The PDK used here is ASAP7 with modified .lib files: the timing, capacitance and power values were changed, while the .lef, .gds and wire RC files are unchanged. All results below are for the modified .lib, and differ from what the original PDK gives.

[src/rtl/seg7_scan4.sv]
// Four-digit multiplexed 7-segment driver: hex decode, leading-zero blanking,
// and a pending register that commits new values only at frame boundaries.
module seg7_scan4 #(
    parameter int SCAN_DIV    = 10000,
    parameter bit SEG_ACT_LOW = 1'b1,
    parameter bit DIG_ACT_LOW = 1'b1,
    parameter bit BLANK_LZ    = 1'b1
) (
    input  logic        clk,
    input  logic        rst_n,
    input  logic        en,
    input  logic        wr,
    input  logic [15:0] data,
    output logic [6:0]  ss,
    output logic [4:1]  dig,
    output logic        pend,
    output logic        frame
);

    localparam int                 DIV_W   = (SCAN_DIV > 2) ? $clog2(SCAN_DIV) : 1;
    localparam logic [DIV_W-1:0]   DIV_MAX = DIV_W'(SCAN_DIV - 1);
    localparam logic [6:0]         SS_OFF  = SEG_ACT_LOW ? 7'h7F : 7'h00;
    localparam logic [3:0]         DIG_OFF = DIG_ACT_LOW ? 4'hF : 4'h0;

    // Active-low segment pattern (bit0 = a ... bit6 = g) for one hex nibble.
    function automatic logic [6:0] hex_to_seg(input logic [3:0] nib);
        logic [6:0] seg;
        case (nib)
            4'h0:    seg = 7'h40;
            4'h1:    seg = 7'h79;
            4'h2:    seg = 7'h24;
            4'h3:    seg = 7'h30;
            4'h4:    seg = 7'h19;
            4'h5:    seg = 7'h12;
            4'h6:    seg = 7'h02;
            4'h7:    seg = 7'h78;
            4'h8:    seg = 7'h00;
            4'h9:    seg = 7'h10;
            4'hA:    seg = 7'h08;
            4'hB:    seg = 7'h03;
            4'hC:    seg = 7'h46;
            4'hD:    seg = 7'h21;
            4'hE:    seg = 7'h06;
            4'hF:    seg = 7'h0E;
            default: seg = 7'h7F;
        endcase
        return seg;
    endfunction

    logic [DIV_W-1:0] div_cnt_q, div_cnt_d;
    logic [1:0]       idx_q, idx_d;
    logic [15:0]      disp_val_q, disp_val_d;
    logic [15:0]      pend_val_q, pend_val_d;
    logic             pend_q, pend_d;
    logic             frame_q, frame_d;
    logic [6:0]       ss_q, ss_d;
    logic [4:1]       dig_q, dig_d;

    logic             tick_s;
    logic             boundary_s;
    logic [3:0]       nib_s;
    logic             lead_zero_s;
    logic [6:0]       seg_raw_s;
    logic [3:0]       dig_raw_s;

    // Next-state logic for the divider, scan index, pending/commit path and outputs.
    always_comb begin
        div_cnt_d  = div_cnt_q;
        idx_d      = idx_q;
        disp_val_d = disp_val_q;
        pend_val_d = pend_val_q;
        pend_d     = pend_q;

        tick_s     = en && (div_cnt_q == DIV_MAX);
        boundary_s = tick_s && (idx_q == 2'd3);
        frame_d    = boundary_s;

        if (tick_s) begin
            div_cnt_d = '0;
            idx_d     = idx_q + 2'd1;
        end else if (en) begin
            div_cnt_d = div_cnt_q + 1'b1;
        end else begin
            div_cnt_d = div_cnt_q;
        end

        if (wr) begin
            pend_val_d = data;
        end else begin
            pend_val_d = pend_val_q;
        end

        // A strobe landing on the boundary itself goes straight to the display.
        if (boundary_s) begin
            pend_d = 1'b0;
            if (wr) begin
                disp_val_d = data;
            end else if (pend_q) begin
                disp_val_d = pend_val_q;
            end else begin
                disp_val_d = disp_val_q;
            end
        end else if (wr) begin
            pend_d = 1'b1;
        end else begin
            pend_d = pend_q;
        end

        case (idx_q)
            2'd0: begin
                nib_s       = disp_val_q[15:12];
                lead_zero_s = (disp_val_q[15:12] == 4'h0);
            end
            2'd1: begin
                nib_s       = disp_val_q[11:8];
                lead_zero_s = (disp_val_q[15:8] == 8'h00);
            end
            2'd2: begin
                nib_s       = disp_val_q[7:4];
                lead_zero_s = (disp_val_q[15:4] == 12'h000);
            end
            default: begin
                nib_s       = disp_val_q[3:0];
                lead_zero_s = 1'b0;
            end
        endcase

        if (BLANK_LZ && lead_zero_s) begin
            seg_raw_s = 7'h7F;
        end else begin
            seg_raw_s = hex_to_seg(nib_s);
        end
        ss_d      = SEG_ACT_LOW ? seg_raw_s : ~seg_raw_s;
        dig_raw_s = 4'b0001 << idx_q;
        dig_d     = DIG_ACT_LOW ? ~dig_raw_s : dig_raw_s;
    end

    // State and registered outputs with synchronous active-low reset.
    always_ff @(posedge clk) begin
        if (!rst_n) begin
            div_cnt_q  <= '0;
            idx_q      <= 2'd0;
            disp_val_q <= 16'h0000;
            pend_val_q <= 16'h0000;
            pend_q     <= 1'b0;
            frame_q    <= 1'b0;
            ss_q       <= SS_OFF;
            dig_q      <= DIG_OFF;
        end else begin
            div_cnt_q  <= div_cnt_d;
            idx_q      <= idx_d;
            disp_val_q <= disp_val_d;
            pend_val_q <= pend_val_d;
            pend_q     <= pend_d;
            frame_q    <= frame_d;
            ss_q       <= ss_d;
            dig_q      <= dig_d;
        end
    end

    assign ss    = ss_q;
    assign dig   = dig_q;
    assign pend  = pend_q;
    assign frame = frame_q;

endmodule

[config.mk]
export PLATFORM = asap7
export DESIGN_NAME = seg7_scan4
export DESIGN_NICKNAME = d
export VERILOG_FILES = /design/src/rtl/seg7_scan4.sv
export SDC_FILE = /design/constraint.sdc
export NUM_CORES = 1
export LEC_CHECK = 0
export BUFFER_PORTS_ARGS = -buffer_cell BUFx2_ASAP7_75t_R
export CELL_PAD_IN_SITES_DETAIL_PLACEMENT = 1
export CELL_PAD_IN_SITES_GLOBAL_PLACEMENT = 2
export CORE_UTILIZATION = 42
export CORNER = TC
export DETAILED_ROUTE_END_ITERATION = 8
export GPL_ROUTABILITY_DRIVEN = 0
export PLACE_DENSITY_LB_ADDON = 0.15
export SLEW_MARGIN = 20
export SYNTH_ARGS = -nofsm -noshare
export SYNTH_HDL_FRONTEND = slang
export SYNTH_SLANG_ARGS = --single-unit
export TC_NLDM_LIB_FILES = /design/modified/asap7sc7p5t_AO_RVT_TT_nldm_211120.lib /design/modified/asap7sc7p5t_INVBUF_RVT_TT_nldm_220122.lib /design/modified/asap7sc7p5t_OA_RVT_TT_nldm_211120.lib /design/modified/asap7sc7p5t_SIMPLE_RVT_TT_nldm_211120.lib /design/modified/asap7sc7p5t_SEQ_RVT_TT_nldm_220123.lib
export TNS_END_PERCENT = 50
[constraint.sdc]
# times in ps, capacitances in fF
create_clock -name clk -period 881 [get_ports clk]
set_clock_uncertainty 5 [all_clocks]
set_input_delay 44.05 -clock clk [delete_from_list [all_inputs] [get_ports clk]]
set_output_delay 44.05 -clock clk [all_outputs]
set_load 0.5 [all_outputs]
[asap7_excerpts/config.mk]
# From asap7/config.mk (excerpt)
# The design's config.mk overrides what is set with ?=.
export DONT_USE_CELLS          = *x1p*_ASAP7* *xp*_ASAP7*
export DONT_USE_CELLS          += SDF* ICG*
export PLACE_DENSITY ?= 0.60
export MIN_ROUTING_LAYER       ?= M2
export MIN_CLK_ROUTING_LAYER   ?= M4
export MAX_ROUTING_LAYER       ?= M7
[asap7_excerpts/tech.lef]
# From asap7/lef/asap7_tech_1x_201209.lef (excerpt)
LAYER M2
  TYPE ROUTING ;
  DIRECTION HORIZONTAL ;
  WIDTH 0.018 ;
  PITCH 0.045 0.036 ;
END M2
LAYER M3
  TYPE ROUTING ;
  DIRECTION VERTICAL ;
  PITCH 0.036 ;
  WIDTH 0.018 ;
END M3
LAYER M4
  TYPE ROUTING ;
  DIRECTION HORIZONTAL ;
  PITCH 0.048 ;
  WIDTH 0.024 ;
END M4
LAYER M5
  TYPE ROUTING ;
  DIRECTION VERTICAL ;
  PITCH 0.048 ;
  WIDTH 0.024 ;
END M5
LAYER M6
  TYPE ROUTING ;
  DIRECTION HORIZONTAL ;
  PITCH 0.064 ;
  WIDTH 0.032 ;
END M6
LAYER M7
  TYPE ROUTING ;
  DIRECTION VERTICAL ;
  PITCH 0.064 ;
  WIDTH 0.032 ;
  TYPE ROUTING ;
  DIRECTION VERTICAL ;
END M7
# From asap7/lef/asap7sc7p5t_28_R_1x_220121a.lef (excerpt)
SITE asap7sc7p5t
  CLASS CORE ;
  SIZE 0.054 BY 0.270 ;
END asap7sc7p5t
[asap7_excerpts/setRC.tcl]
# From asap7/setRC.tcl (excerpt)
# kohm/um and fF/um, for estimates until the routed wires are extracted.
set_layer_rc -layer M2 -resistance 4.62311E-02 -capacitance 1.84542E-01
set_layer_rc -layer M3 -resistance 3.63251E-02 -capacitance 1.53955E-01
set_layer_rc -layer M4 -resistance 2.03083E-02 -capacitance 1.89434E-01
set_layer_rc -layer M5 -resistance 1.93005E-02 -capacitance 1.71593E-01
set_layer_rc -layer M6 -resistance 1.18619E-02 -capacitance 1.76146E-01
set_layer_rc -layer M7 -resistance 1.25311E-02 -capacitance 1.47030E-01
set_wire_rc -signal -resistance 3.23151E-02 -capacitance 1.73323E-01
set_wire_rc -clock -resistance 5.13971E-02 -capacitance 1.44549E-01
[asap7_excerpts/modified/cells.lib]
/* Modified .lib (not the original ASAP7 values) */
/* An excerpt, not the whole library; the values are the modified ones that the flow read. It holds,
   for a selection of cell families, the type with the most total area after synthesis (run 1). It
   also covers part of the worst setup path after layout (run 1). Some of that path's arcs have
   their delay table, with only the index points near the path's slews and loads. Further tables are
   examples, with their first few index points only. Units and nominal conditions, the same in each
   file, are given once. Everything else is left out. */
/* /design/modified/asap7sc7p5t_AO_RVT_TT_nldm_211120.lib (modified) */
library (asap7sc7p5t_AO_RVT_TT_nldm_211120) {
  delay_model : table_lookup;
  capacitive_load_unit (1,ff);
  leakage_power_unit : "1pW";
  time_unit : "1ps";
  voltage_unit : "1V";
  input_threshold_pct_fall : 50;
  input_threshold_pct_rise : 50;
  nom_voltage : 0.7;
  output_threshold_pct_fall : 50;
  output_threshold_pct_rise : 50;
  slew_lower_threshold_pct_fall : 10;
  slew_lower_threshold_pct_rise : 10;
  slew_upper_threshold_pct_fall : 90;
  slew_upper_threshold_pct_rise : 90;
  lu_table_template (delay_template_7x7_x1) {
    variable_1 : input_net_transition;
    variable_2 : total_output_net_capacitance;
  }
  cell (AO211x2_ASAP7_75t_R) {
    area : 0.23328;
    pin (Y) {
      direction : output;
      function : "(A1 * A2) + (B) + (C)";
      timing () {
        related_pin : "A2";
        timing_sense : positive_unate;
        timing_type : combinational;
        cell_fall (delay_template_7x7_x1) {
          index_1 ("40, 80");
          index_2 ("1.44, 2.88, 5.76, 11.52");
          values ( \
            "30.6822, 34.1636, 39.8104, 49.8534", \
            "35.6937, 39.3108, 45.2304, 55.4031" \
          );
        }
      }
    }
    pin (A1) {
      direction : input;
      capacitance : 0.922745;
    }
    pin (A2) {
      direction : input;
      capacitance : 0.869438;
    }
    pin (B) {
      direction : input;
      capacitance : 0.836537;
    }
    pin (C) {
      direction : input;
      capacitance : 0.877066;
    }
  }
  cell (AO21x1_ASAP7_75t_R) {
    area : 0.08748;
    leakage_power () {
      value : 94.6397;
    }
    pin (Y) {
      direction : output;
      function : "(A1 * A2) + (B)";
    }
    pin (A1) {
      direction : input;
      capacitance : 0.567145;
    }
    pin (A2) {
      direction : input;
      capacitance : 0.58142;
    }
    pin (B) {
      direction : input;
      capacitance : 0.582152;
    }
  }
}
/* /design/modified/asap7sc7p5t_INVBUF_RVT_TT_nldm_220122.lib (modified) */
library (asap7sc7p5t_INVBUF_RVT_TT_nldm_211120) {
  lu_table_template (delay_template_7x7_x1) {
    variable_1 : input_net_transition;
    variable_2 : total_output_net_capacitance;
  }
  cell (BUFx2_ASAP7_75t_R) {
    area : 0.0729;
    leakage_power () {
      value : 99.591;
    }
    pin (Y) {
      direction : output;
      function : "A";
      timing () {
        related_pin : "A";
        timing_sense : positive_unate;
        timing_type : combinational;
        cell_rise (delay_template_7x7_x1) {
          index_1 ("5, 10, 20");
          index_2 ("1.44, 2.88, 5.76");
          values ( \
            "16.2821, 19.47, 25.2144", \
            "17.9913, 21.1121, 26.9619", \
            "21.0973, 24.2392, 29.9583" \
          );
        }
      }
    }
    pin (A) {
      direction : input;
      capacitance : 0.544965;
    }
  }
  cell (INVx1_ASAP7_75t_R) {
    area : 0.04374;
    leakage_power () {
      value : 51.1588;
    }
    pin (Y) {
      direction : output;
      function : "!A";
    }
    pin (A) {
      direction : input;
      capacitance : 0.495942;
    }
  }
  cell (INVx3_ASAP7_75t_R) {
    area : 0.0729;
    pin (Y) {
      direction : output;
      function : "!A";
      timing () {
        related_pin : "A";
        timing_sense : negative_unate;
        timing_type : combinational;
        cell_fall (delay_template_7x7_x1) {
          index_1 ("80, 160, 320");
          index_2 ("5.76, 11.52");
          values ( \
            "29.6713, 42.2079", \
            "39.3304, 56.873", \
            "51.4052, 75.6936" \
          );
        }
      }
    }
    pin (A) {
      direction : input;
      capacitance : 1.41349;
    }
  }
}
/* /design/modified/asap7sc7p5t_OA_RVT_TT_nldm_211120.lib (modified) */
library (asap7sc7p5t_OA_RVT_TT_nldm_211120) {
  lu_table_template (delay_template_7x7_x1) {
    variable_1 : input_net_transition;
    variable_2 : total_output_net_capacitance;
  }
  power_lut_template (power_template_7x7_x1) {
    variable_1 : input_transition_time;
    variable_2 : total_output_net_capacitance;
  }
  cell (OA211x2_ASAP7_75t_R) {
    area : 0.11664;
    leakage_power () {
      value : 191.72;
    }
    pin (Y) {
      direction : output;
      function : "(A1 * B * C) + (A2 * B * C)";
      timing () {
        related_pin : "A2";
        timing_sense : positive_unate;
        timing_type : combinational;
        cell_fall (delay_template_7x7_x1) {
          index_1 ("10, 20");
          index_2 ("1.44, 2.88, 5.76");
          values ( \
            "43.7397, 49.0046, 57.4436", \
            "47.6054, 52.8644, 61.3142" \
          );
        }
      }
      internal_power () {
        related_pin : "C";
        when : "(!A1 * A2 * B)";
        rise_power (power_template_7x7_x1) {
          index_1 ("5, 10, 20");
          index_2 ("1.44, 2.88, 5.76");
          values ( \
            "0.229888, 0.237439, 0.247087", \
            "0.22748, 0.235202, 0.245512", \
            "0.225766, 0.232895, 0.242585" \
          );
        }
      }
    }
    pin (A1) {
      direction : input;
      capacitance : 0.380712;
    }
    pin (A2) {
      direction : input;
      capacitance : 0.403188;
    }
    pin (B) {
      direction : input;
      capacitance : 0.307173;
    }
    pin (C) {
      direction : input;
      capacitance : 0.315474;
    }
  }
}
/* /design/modified/asap7sc7p5t_SIMPLE_RVT_TT_nldm_211120.lib (modified) */
library (asap7sc7p5t_SIMPLE_RVT_TT_nldm_211120) {
  lu_table_template (delay_template_7x7_x1) {
    variable_1 : input_net_transition;
    variable_2 : total_output_net_capacitance;
  }
  power_lut_template (power_template_7x7_x1) {
    variable_1 : input_transition_time;
    variable_2 : total_output_net_capacitance;
  }
  cell (AND3x1_ASAP7_75t_R) {
    area : 0.08748;
    leakage_power () {
      value : 120.912;
    }
    pin (Y) {
      direction : output;
      function : "(A * B * C)";
      timing () {
        related_pin : "A";
        timing_sense : positive_unate;
        timing_type : combinational;
        cell_rise (delay_template_7x7_x1) {
          index_1 ("5, 10, 20");
          index_2 ("0.72, 1.44");
          values ( \
            "26.9409, 31.5933", \
            "28.5348, 33.2453", \
            "32.0601, 36.6352" \
          );
        }
      }
    }
    pin (A) {
      direction : input;
      capacitance : 0.448214;
    }
    pin (B) {
      direction : input;
      capacitance : 0.420291;
    }
    pin (C) {
      direction : input;
      capacitance : 0.41974;
    }
  }
  cell (MAJx2_ASAP7_75t_R) {
    area : 0.13122;
    leakage_power () {
      value : 190.742;
    }
    pin (Y) {
      direction : output;
      function : "(A * B) + (A * C) + (B * C)";
      timing () {
        related_pin : "A";
        timing_sense : positive_unate;
        timing_type : combinational;
        cell_rise (delay_template_7x7_x1) {
          index_1 ("5, 10, 20");
          index_2 ("1.44, 2.88, 5.76");
          values ( \
            "30.9652, 36.4599, 45.7895", \
            "33.0731, 38.5568, 47.8859", \
            "37.6952, 43.1575, 52.4855" \
          );
        }
      }
    }
    pin (A) {
      direction : input;
      capacitance : 0.436261;
    }
    pin (B) {
      direction : input;
      capacitance : 0.823228;
    }
    pin (C) {
      direction : input;
      capacitance : 0.700077;
    }
  }
  cell (NAND2x1_ASAP7_75t_R) {
    area : 0.08748;
    leakage_power () {
      value : 108.57;
    }
    pin (Y) {
      direction : output;
      function : "(!A) + (!B)";
      timing () {
        related_pin : "A";
        timing_sense : negative_unate;
        timing_type : combinational;
        cell_rise (delay_template_7x7_x1) {
          index_1 ("5, 10");
          index_2 ("0.72, 1.44");
          values ( \
            "9.85825, 12.6742", \
            "11.4879, 14.3963" \
          );
        }
      }
      internal_power () {
        related_pin : "B";
        rise_power (power_template_7x7_x1) {
          index_1 ("5, 10");
          index_2 ("0.72, 1.44, 2.88");
          values ( \
            "0.195834, 0.203624, 0.209934", \
            "0.18813, 0.194233, 0.201293" \
          );
        }
      }
    }
    pin (A) {
      direction : input;
      capacitance : 0.673324;
    }
    pin (B) {
      direction : input;
      capacitance : 0.673425;
    }
  }
  cell (NOR2x1_ASAP7_75t_R) {
    area : 0.08748;
    leakage_power () {
      value : 78.7803;
    }
    pin (Y) {
      direction : output;
      function : "(!A * !B)";
      timing () {
        related_pin : "A";
        timing_sense : negative_unate;
        timing_type : combinational;
        cell_rise (delay_template_7x7_x1) {
          index_1 ("5, 10");
          index_2 ("0.72, 1.44, 2.88");
          values ( \
            "9.4011, 12.243, 17.8417", \
            "10.9242, 13.7885, 19.4163" \
          );
        }
      }
    }
    pin (A) {
      direction : input;
      capacitance : 0.961306;
    }
    pin (B) {
      direction : input;
      capacitance : 0.976493;
    }
  }
  cell (OR4x2_ASAP7_75t_R) {
    area : 0.11664;
    pin (Y) {
      direction : output;
      function : "(A) + (B) + (C) + (D)";
      timing () {
        related_pin : "D";
        timing_sense : positive_unate;
        timing_type : combinational;
        cell_fall (delay_template_7x7_x1) {
          index_1 ("20, 40");
          index_2 ("1.44, 2.88");
          values ( \
            "50.28, 55.1702", \
            "53.777, 58.6799" \
          );
        }
      }
    }
    pin (A) {
      direction : input;
      capacitance : 0.570482;
    }
    pin (B) {
      direction : input;
      capacitance : 0.529514;
    }
    pin (C) {
      direction : input;
      capacitance : 0.526391;
    }
    pin (D) {
      direction : input;
      capacitance : 0.543108;
    }
  }
  cell (OR5x1_ASAP7_75t_R) {
    area : 0.11664;
    leakage_power () {
      value : 68.3717;
    }
    pin (Y) {
      direction : output;
      function : "(A) + (B) + (C) + (D) + (E)";
    }
    pin (A) {
      direction : input;
      capacitance : 0.495995;
    }
    pin (B) {
      direction : input;
      capacitance : 0.45088;
    }
    pin (C) {
      direction : input;
      capacitance : 0.449286;
    }
    pin (D) {
      direction : input;
      capacitance : 0.449891;
    }
    pin (E) {
      direction : input;
      capacitance : 0.485706;
    }
  }
  cell (XNOR2x2_ASAP7_75t_R) {
    area : 0.16038;
    leakage_power () {
      value : 290.941;
    }
    pin (Y) {
      direction : output;
      function : "(A * B) + (!A * !B)";
      timing () {
        related_pin : "A";
        timing_sense : positive_unate;
        timing_type : combinational;
        when : "B";
        cell_rise (delay_template_7x7_x1) {
          index_1 ("5, 10");
          index_2 ("1.44, 2.88, 5.76");
          values ( \
            "26.1426, 30.5545, 38.1312", \
            "27.521, 31.9323, 39.5105" \
          );
        }
      }
    }
    pin (A) {
      direction : input;
      capacitance : 0.700312;
    }
    pin (B) {
      direction : input;
      capacitance : 0.677051;
    }
  }
}
/* /design/modified/asap7sc7p5t_SEQ_RVT_TT_nldm_220123.lib (modified) */
library (asap7sc7p5t_SEQ_RVT_TT_nldm_220123) {
  lu_table_template (delay_template_7x7) {
    variable_1 : input_net_transition;
    variable_2 : total_output_net_capacitance;
  }
  power_lut_template (passive_power_template_7x1) {
    variable_1 : input_transition_time;
  }
  cell (DFFHQNx1_ASAP7_75t_R) {
    area : 0.2916;
    leakage_power () {
      value : 330.821;
    }
    pin (QN) {
      direction : output;
      function : "IQN";
      timing () {
        related_pin : "CLK";
        timing_sense : non_unate;
        timing_type : rising_edge;
        cell_rise (delay_template_7x7) {
          index_1 ("20, 40");
          index_2 ("5.76, 11.52, 23.04");
          values ( \
            "97.4919, 127.035, 184.1", \
            "104.247, 133.808, 190.852" \
          );
        }
      }
    }
    pin (CLK) {
      direction : input;
      capacitance : 0.417768;
      internal_power () {
        when : "(!D * !QN)";
        fall_power (passive_power_template_7x1) {
          index_1 ("5, 10, 20");
          values ( \
            "0.464808, 0.462028, 0.45725" \
          );
        }
      }
    }
    pin (D) {
      direction : input;
      capacitance : 0.491763;
    }
    ff (IQN,IQNN) {
      clocked_on : "CLK";
      next_state : "!D";
    }
  }
}
(results with the modified .lib)
* Cells and area after synthesis (run 1), for the excerpt's cell types
** Cells by type
- DFFHQNx1 :: count 61, area of all instances 17.788 µm²
- OA211x2 :: count 26, area of all instances 3.033 µm²
- NAND2x1 :: count 32, area of all instances 2.799 µm²
- AND3x1 :: count 31, area of all instances 2.712 µm²
- AO21x1 :: count 24, area of all instances 2.100 µm²
- BUFx2 :: count 27, area of all instances 1.968 µm²
- INVx1 :: count 37, area of all instances 1.618 µm²
- AO211x2 :: count 5, area of all instances 1.166 µm²
- OR5x1 :: count 7, area of all instances 0.816 µm²
- XNOR2x2 :: count 3, area of all instances 0.481 µm²
- NOR2x1 :: count 3, area of all instances 0.262 µm²
- MAJx2 :: count 1, area of all instances 0.131 µm²
- OR4x2 :: count 1, area of all instances 0.117 µm²
- INVx3 :: count 1, area of all instances 0.073 µm²
- types not in the excerpt (19) :: count 63, area of all instances 7.203 µm²
- total :: count 322, area of all instances 42.267 µm²

* Cell delays on the worst setup path of the routed design (run 1)
With extracted wires. A load is pins plus wire; the timer also models wire resistance, so a delay can differ from the table's value at that load.
** Launch
- Kind :: flip-flop to flip-flop
- Clock arrival at the launching flip-flop :: 56.5 ps
** Arc by arc
- DFFHQNx1 :: pins CLK->QN, transitions rise->rise, wire delay to the input 0.0 ps, input slew 27.6 ps, output load 13.75 fF, arc delay 139.6 ps
- INVx3 :: pins A->Y, transitions rise->fall, wire delay to the input 2.1 ps, input slew 167.3 ps, output load 9.15 fF, arc delay 49.8 ps
- AO211x2 :: pins A2->Y, transitions fall->fall, wire delay to the input 1.1 ps, input slew 65.4 ps, output load 4.30 fF, arc delay 40.2 ps
- OA211x2 :: pins C->Y, transitions fall->fall, wire delay to the input 0.2 ps, input slew 22.0 ps, output load 1.29 fF, arc delay 56.4 ps
- OA211x2 :: pins A2->Y, transitions fall->fall, wire delay to the input 0.1 ps, input slew 19.6 ps, output load 1.48 fF, arc delay 47.6 ps
- OR4x2 :: pins D->Y, transitions fall->fall, wire delay to the input 0.1 ps, input slew 20.6 ps, output load 0.53 fF, arc delay 47.3 ps
** At the end point
- Arrival :: 441.1 ps
- Required time :: 926.6 ps
- Slack :: 485.5 ps

(results with the modified .lib)
==> impl_metrics.prom, run 1 <==
# TYPE chip_impl_metric gauge
chip_impl_info{name="outcome",value="finished, final reports clean"} 1
chip_impl_metric{name="instance_count_of_the_mapped_netlist",unit=""} 322
chip_impl_metric{name="std_cell_rows",unit=""} 36
chip_impl_metric{name="drt_drc_violations_left",unit=""} 0
chip_impl_metric{name="dp_hpwl",unit="um"} 502.9
chip_impl_metric{name="post-route-worst-setup-slack",unit="ps"} 485.5
chip_impl_metric{name="cp.arrival",unit="ps"} 441
chip_impl_metric{name="power.ir.vdd_worst",unit="mV"} 0.7831
chip_impl_metric{name="clkPwrFrac",unit="%"} 39.5
chip_impl_metric{name="route.antenna.remaining_nets",unit=""} 0
chip_impl_metric{name="critical_path.n_buffers_inverters",unit=""} 1
chip_impl_metric{name="crit_path_max_fanout",unit=""} 20
chip_impl_metric{name="synth_fp_nets",unit=""} 342
chip_impl_metric{name="worst_slew_pin_tran",unit="ps"} 222.6
chip_impl_metric{name="fin_hold_ws",unit="ps"} 15.77
chip_impl_metric{name="mappedNetlistArea",unit="sq um"} 42.27
chip_impl_metric{name="worst_skew_pair.late_latency",unit="ps"} 58
chip_impl_metric{name="register_to_register_setup_slack",unit="ps"} 486
chip_impl_info{name="cp-end-kind",value="register"} 1
chip_impl_metric{name="syn_to_final_growth",unit="%"} 8.245
chip_impl_metric{name="seq_power_share",unit="%"} 54.6
chip_impl_metric{name="setup_viol",unit=""} 0
chip_impl_info{name="cpMaxStageDelayCell",value="DFFHQNx1_ASAP7_75t_R"} 1
chip_impl_metric{name="clock.fmax",unit="MHz"} 2529
chip_impl_info{name="synth_top_area_cell",value="DFFHQNx1_ASAP7_75t_R"} 1
chip_impl_metric{name="final_max_slew_viol_count",unit=""} 0
chip_impl_metric{name="design.portCount",unit=""} 33
chip_impl_metric{name="setup-tns-final",unit="ps"} 0
chip_impl_metric{name="pwr-share-comb",unit="%"} 5.9
chip_impl_metric{name="placed_cells",unit=""} 393
chip_impl_info{name="unrepaired_setup_endpoints_after_global_routing",value="false"} 1
chip_impl_metric{name="post-cts-setup-buffers",unit=""} 0
chip_impl_metric{name="timing.critical_path.slowest_cell_delay",unit="ps"} 140
chip_impl_metric{name="detailroute.via_count",unit=""} 2628
chip_impl_metric{name="fin_crit",unit="ps"} 395.5
chip_impl_metric{name="cts-buffers-inserted",unit=""} 9
chip_impl_info{name="gate_family_responsible_for_the_most_delay_along_the_worst_path",value="compound AO/OA/AOI/OAI gates"} 1
chip_impl_metric{name="finalWirelength",unit="um"} 706
chip_impl_metric{name="fin_crit_sh",unit="%"} 44.89
chip_impl_metric{name="die-width",unit="um"} 12.03
chip_impl_metric{name="cts_htree_levels",unit=""} 3
chip_impl_metric{name="buffers_on_ports",unit=""} 32
chip_impl_info{name="path_class",value="register to register"} 1
chip_impl_metric{name="drt_first_pass_iters",unit=""} 4
chip_impl_metric{name="post-route-util",unit="%"} 47.12
chip_impl_info{name="sequence_of_cells_on_the_critical_path",value="INVx3 > AO211x2 > OA211x2 > OA211x2 > OR4x2"} 1
chip_impl_metric{name="power.static_leakage",unit="nW"} 48.11
chip_impl_metric{name="synth.distinct_cells",unit=""} 33
chip_impl_metric{name="path_clk_slew",unit="ps"} 29
chip_impl_metric{name="timing_hold_violations_final",unit=""} 0
chip_impl_metric{name="max-clock-path-buffers",unit=""} 2
chip_impl_metric{name="internal_power",unit="uW"} 93.39
chip_impl_metric{name="global_route_wire_length_before_repair",unit="um"} 1166
chip_impl_metric{name="crit_required",unit="ps"} 927
chip_impl_metric{name="die_height",unit="um"} 12.03
chip_impl_metric{name="post_cts_hold_buffer_count",unit=""} 0
chip_impl_metric{name="synth-seq-cells",unit=""} 61
chip_impl_info{name="tritoncts_clock_tree",value="built"} 1
chip_impl_info{name="critPathMostFrequentCell",value="OA211x2_ASAP7_75t_R"} 1
chip_impl_metric{name="timing.max_slew.rel_slack",unit="%"} 30.45
chip_impl_metric{name="drt_iter0_drc",unit=""} 115
chip_impl_metric{name="power.switching",unit="uW"} 31.72
chip_impl_metric{name="post_cts.resized_instances",unit=""} 0
chip_impl_metric{name="yosys_warnings",unit=""} 1
chip_impl_metric{name="place_ws",unit="ps"} 493.9
chip_impl_metric{name="layout-drive-gt1-share",unit="%"} 33.23
chip_impl_metric{name="grt_start_max_net_pins",unit=""} 41
chip_impl_metric{name="power_switching_share",unit="%"} 25.35
chip_impl_metric{name="dieArea",unit="sq um"} 144.7
chip_impl_metric{name="clkSinkCount",unit=""} 61
chip_impl_metric{name="diodes",unit=""} 0
chip_impl_info{name="worst_hold_path_type",value="input pin to register"} 1
chip_impl_info{name="worst_setup_path_start_kind",value="register"} 1
chip_impl_metric{name="wl_per_cell",unit="um"} 1.726
chip_impl_metric{name="initial_utilization",unit="%"} 43.53
chip_impl_metric{name="post-synth-top-area-fraction",unit="%"} 42.08
chip_impl_metric{name="grt_usage",unit="%"} 6.091
chip_impl_metric{name="syn_area_per_cell",unit="sq um"} 0.1313
chip_impl_metric{name="layout.nets",unit=""} 352
chip_impl_info{name="clock_tree.root_cell",value="BUFx2_ASAP7_75t_R"} 1
chip_impl_metric{name="power_per_cell_area",unit="nW/um^2"} 2736
chip_impl_metric{name="core",unit="sq um"} 97.10
chip_impl_metric{name="route.detailed.vias_per_inst",unit=""} 6.425
chip_impl_metric{name="yosysSeqAreaShare",unit="%"} 42.08
chip_impl_metric{name="drv.max_cap_violation_count",unit=""} 0
chip_impl_info{name="synth_area_leaders",value="DFFHQNx1_ASAP7_75t_R (42%), OA211x2_ASAP7_75t_R (7.2%), NAND2x1_ASAP7_75t_R (6.6%)"} 1
chip_impl_metric{name="post_layout_nonfiller_instances",unit=""} 409
chip_impl_metric{name="first_global_vias",unit=""} 2603
chip_impl_metric{name="grt-ovfl-total",unit=""} 0
state kept, by name (all words and copies together), names as in the netlist:
signal,flops
ss,7
div_cnt_q,14
dig,4
pend_val_q,16
idx_q,2
frame,1
pend,1
disp_val_q,16
worst register-to-register path, stage by stage (launching register included):
cell,delay [ps]
DFFHQNx1_ASAP7_75t_R,140
INVx3_ASAP7_75t_R,52
AO211x2_ASAP7_75t_R,41
OA211x2_ASAP7_75t_R,57
OA211x2_ASAP7_75t_R,48
OR4x2_ASAP7_75t_R,47
final cells by class:
class | instances | area, sq um
fillers | 616 | 51.35
flip-flops and latches | 61 | 17.79
well taps | 72 | 2.100
clock buffers | 14 | 1.618
multi-input cells | 189 | 20.03
clock inverters | 2 | 0.1312
repair buffers | 32 | 2.333
inverters | 39 | 1.750
power groups by stage:
| stage | combinational, mW | clock, mW | sequential (mW) |
|---|---|---|---|
| 3_5_place_dp | 0.00751 | 0 | 0.0712 |
| 5_1_grt | 0.00794 | 0.0533 | 0.0684 |
| 4_1_cts | 0.00753 | 0.0504 | 0.0683 |
| 3_3_place_gp | 0.00744 | 0 | 0.0711 |
| 2_1_floorplan | 0.00706 | 0 | 0.0710 |
| 6_report | 0.00742 | 0.0494 | 0.0683 |
cell families (layout without fill, tap and decap cells):
family,count (synthesis),count (layout),synth area share [%]
DFF,61,61,42.08
xor gates and xnor gates,6,6,2.277
buffers and inverters,72,87,10.52
and+or+nand+nor,113,113,24.80
AOI/OAI and AO/OA,69,69,20.01
adders and majority gates,1,1,0.3105
synth_stat cells:
| cell | n |
|---|---|
| AND4x1_ASAP7_75t_R | 2 |
| AND2x2_ASAP7_75t_R | 14 |
| AOI211x1_ASAP7_75t_R | 5 |
| AND2x4_ASAP7_75t_R | 2 |
| DFFHQNx1_ASAP7_75t_R | 61 |
| AO211x2_ASAP7_75t_R | 5 |
| XNOR2x2_ASAP7_75t_R | 3 |
| NAND3x1_ASAP7_75t_R | 1 |
| OR3x1_ASAP7_75t_R | 8 |
| INVx3_ASAP7_75t_R | 1 |
| AOI22x1_ASAP7_75t_R | 1 |
| OA222x2_ASAP7_75t_R | 1 |
| BUFx2_ASAP7_75t_R | 27 |
| OAI21x1_ASAP7_75t_R | 2 |
| OR4x2_ASAP7_75t_R | 1 |
| OA211x2_ASAP7_75t_R | 26 |
| OR2x2_ASAP7_75t_R | 7 |
| AO221x1_ASAP7_75t_R | 5 |
| BUFx6f_ASAP7_75t_R | 2 |
| MAJx2_ASAP7_75t_R | 1 |
| BUFx3_ASAP7_75t_R | 3 |
| INVx1_ASAP7_75t_R | 37 |
| XOR2x2_ASAP7_75t_R | 3 |
| INVx2_ASAP7_75t_R | 1 |
| AO21x1_ASAP7_75t_R | 24 |
| NAND2x1_ASAP7_75t_R | 32 |
| OR4x1_ASAP7_75t_R | 3 |
| AND3x1_ASAP7_75t_R | 31 |
| OR5x1_ASAP7_75t_R | 7 |
| NOR3x1_ASAP7_75t_R | 1 |
| AND5x1_ASAP7_75t_R | 1 |
| NOR2x1_ASAP7_75t_R | 3 |
| BUFx8_ASAP7_75t_R | 1 |
per-stage QoR:
step	power, mW	area [sq um]
6_report	0.1252	45.75
5_1_grt	0.1296	45.75
4_1_cts	0.1262	45.75
3_5_place_dp	0.07867	44.00
3_3_place_gp	0.07855	44.00
2_1_floorplan	0.07807	42.27
metal layers:
layer  vias up  track usage (%)  wire length [um]
M7           -                0                 0
M5           0            2.189                17
M3          86            11.49               322
M6           0                0                 0
M1        1114                -                 -
M4          19            2.362                43
M2        1409            13.82               323
worst paths after layout:
| check | start | to | depth (start not counted) |
|---|---|---|---|
| worst max-delay path | idx_q[0] | ss[0] | 5 |
| worst min-delay path | data[8] | pend_val_q[8] | 2 |
| worst max register to register | idx_q[0] | ss[0] | 5 |
| worst min register to register | div_cnt_q[2] | div_cnt_q[2] | 2 |
cells in the final DEF, fill, tap and decap left out:
cell type             count
AOI22x1_ASAP7_75t_R       1
AO221x1_ASAP7_75t_R       5
AO211x2_ASAP7_75t_R       5
AO21x1_ASAP7_75t_R       24
OR4x1_ASAP7_75t_R         3
NAND3x1_ASAP7_75t_R       1
NAND2x1_ASAP7_75t_R      32
MAJx2_ASAP7_75t_R         1
INVx4_ASAP7_75t_R         1
OA222x2_ASAP7_75t_R       1
XNOR2x2_ASAP7_75t_R       3
AND3x1_ASAP7_75t_R       31
BUFx8_ASAP7_75t_R         2
BUFx2_ASAP7_75t_R        41
AND5x1_ASAP7_75t_R        1
OAI21x1_ASAP7_75t_R       2
AND4x1_ASAP7_75t_R        2
OR5x1_ASAP7_75t_R         7
INVx2_ASAP7_75t_R         1
OR2x2_ASAP7_75t_R         7
XOR2x2_ASAP7_75t_R        3
OA211x2_ASAP7_75t_R      26
BUFx10_ASAP7_75t_R        3
DFFHQNx1_ASAP7_75t_R     61
OR4x2_ASAP7_75t_R         1
AND2x2_ASAP7_75t_R       14
AOI211x1_ASAP7_75t_R      5
NOR2x1_ASAP7_75t_R        3
OR3x1_ASAP7_75t_R         8
INVx1_ASAP7_75t_R        38
NOR3x1_ASAP7_75t_R        1
AND2x4_ASAP7_75t_R        2
INVx3_ASAP7_75t_R         1
Note: power is estimated with default switching activity, not from simulation.
==> run 2, diff against run 1 <==
Settings changed: CORE_UTILIZATION 42 to 35.
Clock period 881 ps to 340 ps, I/O delays scaled along.
(results with the modified .lib)
==> run 2 against run 1 <==
Effect of this change:
- fmax rose by 21%
- utilization fell by 6.5 points
- global-route usage down 0.50 points
- sequential power increased to 2.6 times the previous value
- design area increased by 5.0%
- cell count rose by 7.8%
- critical path depth is 1 higher
- sequential cell count did not move
- critical path type unchanged
- highest routed layer unchanged
==> impl_metrics.prom, run 2 (synthesized netlist as in run 1, its figures left out) <==
# TYPE chip_impl_metric gauge
chip_impl_metric{name="detailroute.via_count",unit=""} 2671
chip_impl_metric{name="fin_crit",unit="ps"} 326.4
chip_impl_metric{name="diodes",unit=""} 0
chip_impl_info{name="crit-reg2reg-capture",value="ss[0]"} 1
chip_impl_info{name="worst_hold_path_type",value="input pin to register"} 1
chip_impl_metric{name="worst_skew_pair.late_latency",unit="ps"} 57
chip_impl_info{name="layout.cells.most_common_list",value="DFFHQNx1_ASAP7_75t_R (61), BUFx2_ASAP7_75t_R (48), INVx1_ASAP7_75t_R (39)"} 1
chip_impl_info{name="setup.worst_path.end",value="ss[0]"} 1
chip_impl_metric{name="reg2regPathDepth",unit=""} 6
chip_impl_metric{name="setup_viol",unit=""} 0
chip_impl_metric{name="die_height",unit="um"} 12.99
chip_impl_metric{name="final_max_slew_viol_count",unit=""} 0
chip_impl_metric{name="drt_first_pass_iters",unit=""} 3
chip_impl_info{name="tritoncts_clock_tree",value="built"} 1
chip_impl_metric{name="route.antenna.remaining_nets",unit=""} 0
chip_impl_metric{name="drt_iter0_drc",unit=""} 43
chip_impl_metric{name="syn_to_final_growth",unit="%"} 13.66
chip_impl_metric{name="clkSinkCount",unit=""} 61
chip_impl_info{name="unrepaired_setup_endpoints_after_global_routing",value="false"} 1
chip_impl_info{name="outcome",value="finished, final reports clean"} 1
chip_impl_metric{name="design.portCount",unit=""} 33
chip_impl_metric{name="path_clk_slew",unit="ps"} 18
chip_impl_metric{name="cp.arrival",unit="ps"} 371
chip_impl_metric{name="placed_cells",unit=""} 410
chip_impl_metric{name="finalWirelength",unit="um"} 713
chip_impl_metric{name="global_route_wire_length_before_repair",unit="um"} 1192
chip_impl_metric{name="power.static_leakage",unit="nW"} 50.42
chip_impl_info{name="worst_setup_path_start_kind",value="register"} 1
chip_impl_metric{name="register_to_register_setup_slack",unit="ps"} 14
chip_impl_info{name="timing_startpoint_of_the_critical_path",value="idx_q[0]"} 1
chip_impl_metric{name="route.detailed.vias_per_inst",unit=""} 6.057
chip_impl_metric{name="initial_utilization",unit="%"} 35.70
chip_impl_metric{name="grt_start_max_net_pins",unit=""} 41
chip_impl_metric{name="max-clock-path-buffers",unit=""} 2
chip_impl_info{name="cp-end-kind",value="register"} 1
chip_impl_metric{name="die-width",unit="um"} 12.99
chip_impl_metric{name="grt-ovfl-total",unit=""} 0
chip_impl_metric{name="dp_hpwl",unit="um"} 524.8
chip_impl_metric{name="power.ir.vdd_worst",unit="mV"} 2.701
chip_impl_metric{name="clock.fmax",unit="MHz"} 3063
chip_impl_info{name="most_common_library_cell_in_the_layout_ignoring_fill_and_taps",value="DFFHQNx1_ASAP7_75t_R"} 1
chip_impl_metric{name="core",unit="sq um"} 118.4
chip_impl_metric{name="cts-buffers-inserted",unit=""} 9
chip_impl_info{name="clock_tree.root_cell",value="BUFx4_ASAP7_75t_R"} 1
chip_impl_metric{name="crit_required",unit="ps"} 384
chip_impl_metric{name="layout-drive-gt1-share",unit="%"} 37.40
chip_impl_metric{name="grt_usage",unit="%"} 5.593
chip_impl_metric{name="post_layout_nonfiller_instances",unit=""} 441
chip_impl_metric{name="num-fill-cells",unit=""} 730
chip_impl_metric{name="wl_per_cell",unit="um"} 1.617
chip_impl_metric{name="cts_htree_levels",unit=""} 3
chip_impl_metric{name="post_cts.resized_instances",unit=""} 0
chip_impl_info{name="rr_startpoint",value="idx_q[0]"} 1
chip_impl_metric{name="power_per_cell_area",unit="nW/um^2"} 6811
chip_impl_metric{name="drv.max_cap_violation_count",unit=""} 0
chip_impl_metric{name="std_cell_rows",unit=""} 40
chip_impl_info{name="biggestRegsByFlops",value="disp_val_q: 16 flops, pend_val_q: 16 flops, div_cnt_q: 14 flops"} 1
chip_impl_metric{name="layout.nets",unit=""} 377
chip_impl_metric{name="buffers_on_ports",unit=""} 32
chip_impl_metric{name="timing_hold_violations_final",unit=""} 0
chip_impl_metric{name="first_global_vias",unit=""} 2633
chip_impl_metric{name="dieArea",unit="sq um"} 168.7
chip_impl_metric{name="crit_path_max_fanout",unit=""} 17
chip_impl_metric{name="worst_slew_pin_tran",unit="ps"} 98.37
chip_impl_metric{name="timing.max_slew.rel_slack",unit="%"} 69.26
chip_impl_metric{name="setup-tns-final",unit="ps"} 0
chip_impl_info{name="path_class",value="register to register"} 1
chip_impl_metric{name="drt_drc_violations_left",unit=""} 0
chip_impl_metric{name="fin_crit_sh",unit="%"} 96.01
[run 2: critical path, stage by stage, from the launching register on]
cell and delay (ps):
DFFHQNx1_ASAP7_75t_R 72, BUFx6f_ASAP7_75t_R 30, AND2x2_ASAP7_75t_R 32, AO211x2_ASAP7_75t_R 30
OA211x2_ASAP7_75t_R 52, OA211x2_ASAP7_75t_R 47, OR4x2_ASAP7_75t_R 48
[run 2: worst min-delay path by stage]
stage | from | endpoint | depth (start not counted)
detailed placement | data[13] | pend_val_q[13] | 2
floorplan | en | div_cnt_q[1] | 3
global route | en | div_cnt_q[0] | 3
finish | en | div_cnt_q[0] | 3
CTS | en | div_cnt_q[0] | 3
global placement | data[13] | pend_val_q[13] | 2
[run 2: per-stage QoR]
step	hold WS [ps]	util (%)	setup WS (ps)	cell area, sq um	total power, mW
CTS	3.541	40.58	14.23	48.04	0.3308
floorplan	46.53	-	29.63	42.27	0.2022
global route	2.205	40.58	7.950	48.04	0.3391
finish	5.980	40.58	13.57	48.04	0.3272
detailed placement	57.19	38.13	19.23	45.14	0.2042
global placement	57.06	38.13	19.44	45.14	0.2039
[run 2: repair_timing]
action	CTS	global route
endpoints found under the hold margin	16	0
setup buffers	0	0
hold buffers	16	0
[run 2: metal layers]
metal / routed length, um / vias up / global-route usage (%)
M3: 323 / 63 / 10.16
M7: 0 / - / 0
M2: 321 / 1421 / 12.52
M6: 0 / 0 / 0
M1: - / 1163 / -
M4: 41 / 24 / 2.249
M5: 28 / 0 / 2.768
[run 2: layout make-up]
cell class / count / area, sq um / share of cell area (%)
well taps: 80 / 2.333 / 4.856
multi-input cells: 189 / 20.03 / 41.70
flip-flops and latches: 61 / 17.79 / 37.03
inverters: 39 / 1.750 / 3.642
repair buffers: 57 / 4.403 / 9.165
clock buffers: 13 / 1.648 / 3.429
clock inverters: 2 / 0.08748 / 0.1821
[run 2: where the power goes]
group	switching (mW)	internal [mW]	leakage, nW
sequential	0.00194	0.176	19.3
clock	0.0670	0.0603	1.58
combinational	0.00969	0.0124	29.5
==> run 3, diff against run 2 <==
Settings changed: CORE_MARGIN set to 1, PLACE_DENSITY_LB_ADDON 0.15 to 0.1.
(results with the modified .lib)
==> run 3 against run 2 <==
Effect of this change:
- design area up 0.12%
- non-clock buffer count unchanged
- largest cell class unchanged
- critical path depth did not move
- largest power group unchanged
- clock power up 4%
- global-route usage increased by 0.20 points
==> impl_metrics.prom, run 3 (synthesized netlist as in run 1, its figures left out) <==
# TYPE chip_impl_metric gauge
chip_impl_info{name="outcome",value="finished, final reports clean"} 1
chip_impl_metric{name="internal_power",unit="uW"} 254.4
chip_impl_metric{name="place_area",unit="sq um"} 45.08
chip_impl_metric{name="route.detailed.vias_per_inst",unit=""} 6.064
chip_impl_metric{name="cp.arrival",unit="ps"} 375
chip_impl_metric{name="power.static_leakage",unit="nW"} 50.44
chip_impl_metric{name="die_height",unit="um"} 12.99
chip_impl_info{name="cp-end-kind",value="register"} 1
chip_impl_metric{name="initial_utilization",unit="%"} 35.70
chip_impl_metric{name="clkSinkCount",unit=""} 61
chip_impl_metric{name="route.antenna.remaining_nets",unit=""} 0
chip_impl_metric{name="place_ws",unit="ps"} 15.14
chip_impl_info{name="unrepaired_setup_endpoints_after_global_routing",value="false"} 1
chip_impl_metric{name="timing.max_slew.rel_slack",unit="%"} 68.58
chip_impl_metric{name="post-cts-setup-buffers",unit=""} 0
chip_impl_metric{name="wl_per_cell",unit="um"} 1.670
chip_impl_info{name="crit-reg2reg-capture",value="ss[0]"} 1
chip_impl_metric{name="crit_path_max_fanout",unit=""} 17
chip_impl_metric{name="syn_to_final_growth",unit="%"} 13.80
chip_impl_metric{name="fin_crit_sh",unit="%"} 96.82
chip_impl_metric{name="num-fill-cells",unit=""} 756
chip_impl_metric{name="drt_drc_violations_left",unit=""} 0
chip_impl_metric{name="report.power.total",unit="uW"} 331.6
chip_impl_metric{name="area_of_the_multi_input_gates",unit="sq um"} 20.03
chip_impl_metric{name="path_clk_slew",unit="ps"} 18
chip_impl_metric{name="post-route-worst-setup-slack",unit="ps"} 10.81
chip_impl_metric{name="layout-drive-gt1-share",unit="%"} 37.78
chip_impl_info{name="worst_setup_path_start_kind",value="register"} 1
chip_impl_metric{name="design.portCount",unit=""} 33
chip_impl_info{name="tritoncts_clock_tree",value="built"} 1
chip_impl_metric{name="grt-ovfl-total",unit=""} 0
chip_impl_metric{name="worst_slew_pin_tran",unit="ps"} 100.5
chip_impl_metric{name="setup_viol",unit=""} 0
chip_impl_metric{name="power_switching_share",unit="%"} 23.26
chip_impl_metric{name="reg2regPathDepth",unit=""} 6
chip_impl_info{name="timing_startpoint_of_the_critical_path",value="idx_q[0]"} 1
chip_impl_info{name="path_class",value="register to register"} 1
chip_impl_metric{name="finalInstanceArea",unit="sq um"} 48.10
chip_impl_metric{name="power.ir.vdd_worst",unit="mV"} 3.442
chip_impl_info{name="layout.cells.most_common_list",value="DFFHQNx1_ASAP7_75t_R (61), BUFx2_ASAP7_75t_R (48), INVx1_ASAP7_75t_R (37)"} 1
chip_impl_metric{name="grt_usage",unit="%"} 5.797
chip_impl_metric{name="drt_first_pass_iters",unit=""} 3
chip_impl_info{name="worst_hold_path_type",value="input pin to register"} 1
chip_impl_info{name="setup.worst_path.end",value="ss[0]"} 1
chip_impl_metric{name="power.switching",unit="uW"} 77.13
chip_impl_metric{name="buffers_on_ports",unit=""} 32
chip_impl_metric{name="core",unit="sq um"} 118.4
chip_impl_metric{name="first_global_vias",unit=""} 2656
chip_impl_metric{name="cts-buffers-inserted",unit=""} 9
chip_impl_metric{name="crit_required",unit="ps"} 385
chip_impl_metric{name="pwr-share-comb",unit="%"} 6.7
chip_impl_metric{name="seq_area",unit="sq um"} 17.79
chip_impl_metric{name="std_cell_rows",unit=""} 40
chip_impl_metric{name="seq_power_share",unit="%"} 53.7
chip_impl_metric{name="register_to_register_setup_slack",unit="ps"} 11
chip_impl_metric{name="detailroute.via_count",unit=""} 2668
chip_impl_metric{name="grt_start_max_net_pins",unit=""} 41
chip_impl_metric{name="final_max_slew_viol_count",unit=""} 0
chip_impl_metric{name="global_route_wire_length_before_repair",unit="um"} 1228
chip_impl_info{name="rr_startpoint",value="idx_q[0]"} 1
chip_impl_metric{name="timing_hold_violations_final",unit=""} 0
chip_impl_metric{name="dp_hpwl",unit="um"} 531.7
chip_impl_metric{name="drt_iter0_drc",unit=""} 46
chip_impl_metric{name="finalWirelength",unit="um"} 735
chip_impl_metric{name="worst_skew_pair.late_latency",unit="ps"} 58
chip_impl_metric{name="die-width",unit="um"} 12.99
chip_impl_metric{name="clkPwrFrac",unit="%"} 39.7
chip_impl_info{name="clock_tree.root_cell",value="BUFx4_ASAP7_75t_R"} 1
chip_impl_metric{name="layout.nets",unit=""} 377
chip_impl_metric{name="cts_htree_levels",unit=""} 3
chip_impl_metric{name="max-clock-path-buffers",unit=""} 2
chip_impl_metric{name="setup-tns-final",unit="ps"} 0
chip_impl_metric{name="diodes",unit=""} 0
chip_impl_metric{name="drv.max_cap_violation_count",unit=""} 0
chip_impl_metric{name="clock.fmax",unit="MHz"} 3038
chip_impl_info{name="biggestRegsByFlops",value="disp_val_q: 16 flops, pend_val_q: 16 flops, div_cnt_q: 14 flops"} 1
chip_impl_metric{name="dieArea",unit="sq um"} 168.7
chip_impl_metric{name="fin_crit",unit="ps"} 329.2
chip_impl_metric{name="power_per_cell_area",unit="nW/um^2"} 6894
chip_impl_info{name="most_common_library_cell_in_the_layout_ignoring_fill_and_taps",value="DFFHQNx1_ASAP7_75t_R"} 1
chip_impl_metric{name="worstHoldPathCells",unit=""} 3
## run 3: stage by stage
stage,utilization (%),hold WS [ps],std cells
2_1_floorplan,-,46.53,322
6_report,40.63,5.254,440
5_1_grt,40.63,1.188,440
3_5_place_dp,38.08,57.13,410
3_3_place_gp,38.08,57.05,410
4_1_cts,40.60,2.756,440
## run 3: metal layers
| layer | vias up | wire length (um) | GRT usage, % |
|---|---|---|---|
| M1 | 1162 | - | - |
| M2 | 1431 | 340 | 13.14 |
| M4 | 20 | 44 | 2.872 |
| M5 | 0 | 21 | 2.373 |
| M6 | 0 | 0 | 0 |
| M7 | - | 0 | 0 |
| M3 | 55 | 329 | 10.34 |
## run 3: worst min path at each step
| stage | from | endpoint | slack (ps) |
|---|---|---|---|
| finish | en | div_cnt_q[0] | 5 |
| global route | en | div_cnt_q[0] | 1 |
| CTS | en | div_cnt_q[0] | 3 |
| detailed placement | data[11] | pend_val_q[11] | 57 |
| global placement | data[14] | pend_val_q[14] | 57 |
| floorplan | en | div_cnt_q[1] | 47 |
## run 3: area by class of cell
cell class | instances | area share (%)
clock buffer | 14 | 3.789
inverter | 39 | 3.637
multi-input combinational | 189 | 41.65
sequential | 61 | 36.98
tap | 80 | 4.850
timing repair buffer | 57 | 9.094
## run 3: timing repair
action,4_1_cts,5_1_grt
hold buffers,16,0
resized for setup,0,1
hold endpoints to repair,16,0
setup endpoints to repair,0,1
## run 3: power by group through the flow
stage	Clock (mW)	Combinational (mW)	Sequential, mW
6_report	0.132	0.0221	0.178
5_1_grt	0.143	0.0237	0.178
4_1_cts	0.136	0.0225	0.178
3_5_place_dp	0	0.0202	0.184
3_3_place_gp	0	0.0201	0.184
2_1_floorplan	0	0.0183	0.184
## run 3: worst max-delay path, cell delays in order (launching register included)
cell	delay, ps
DFFHQNx1_ASAP7_75t_R	71
BUFx4f_ASAP7_75t_R	33
AND2x4_ASAP7_75t_R	31
AO211x2_ASAP7_75t_R	31
OA211x2_ASAP7_75t_R	53
OA211x2_ASAP7_75t_R	47
OR4x2_ASAP7_75t_R	48
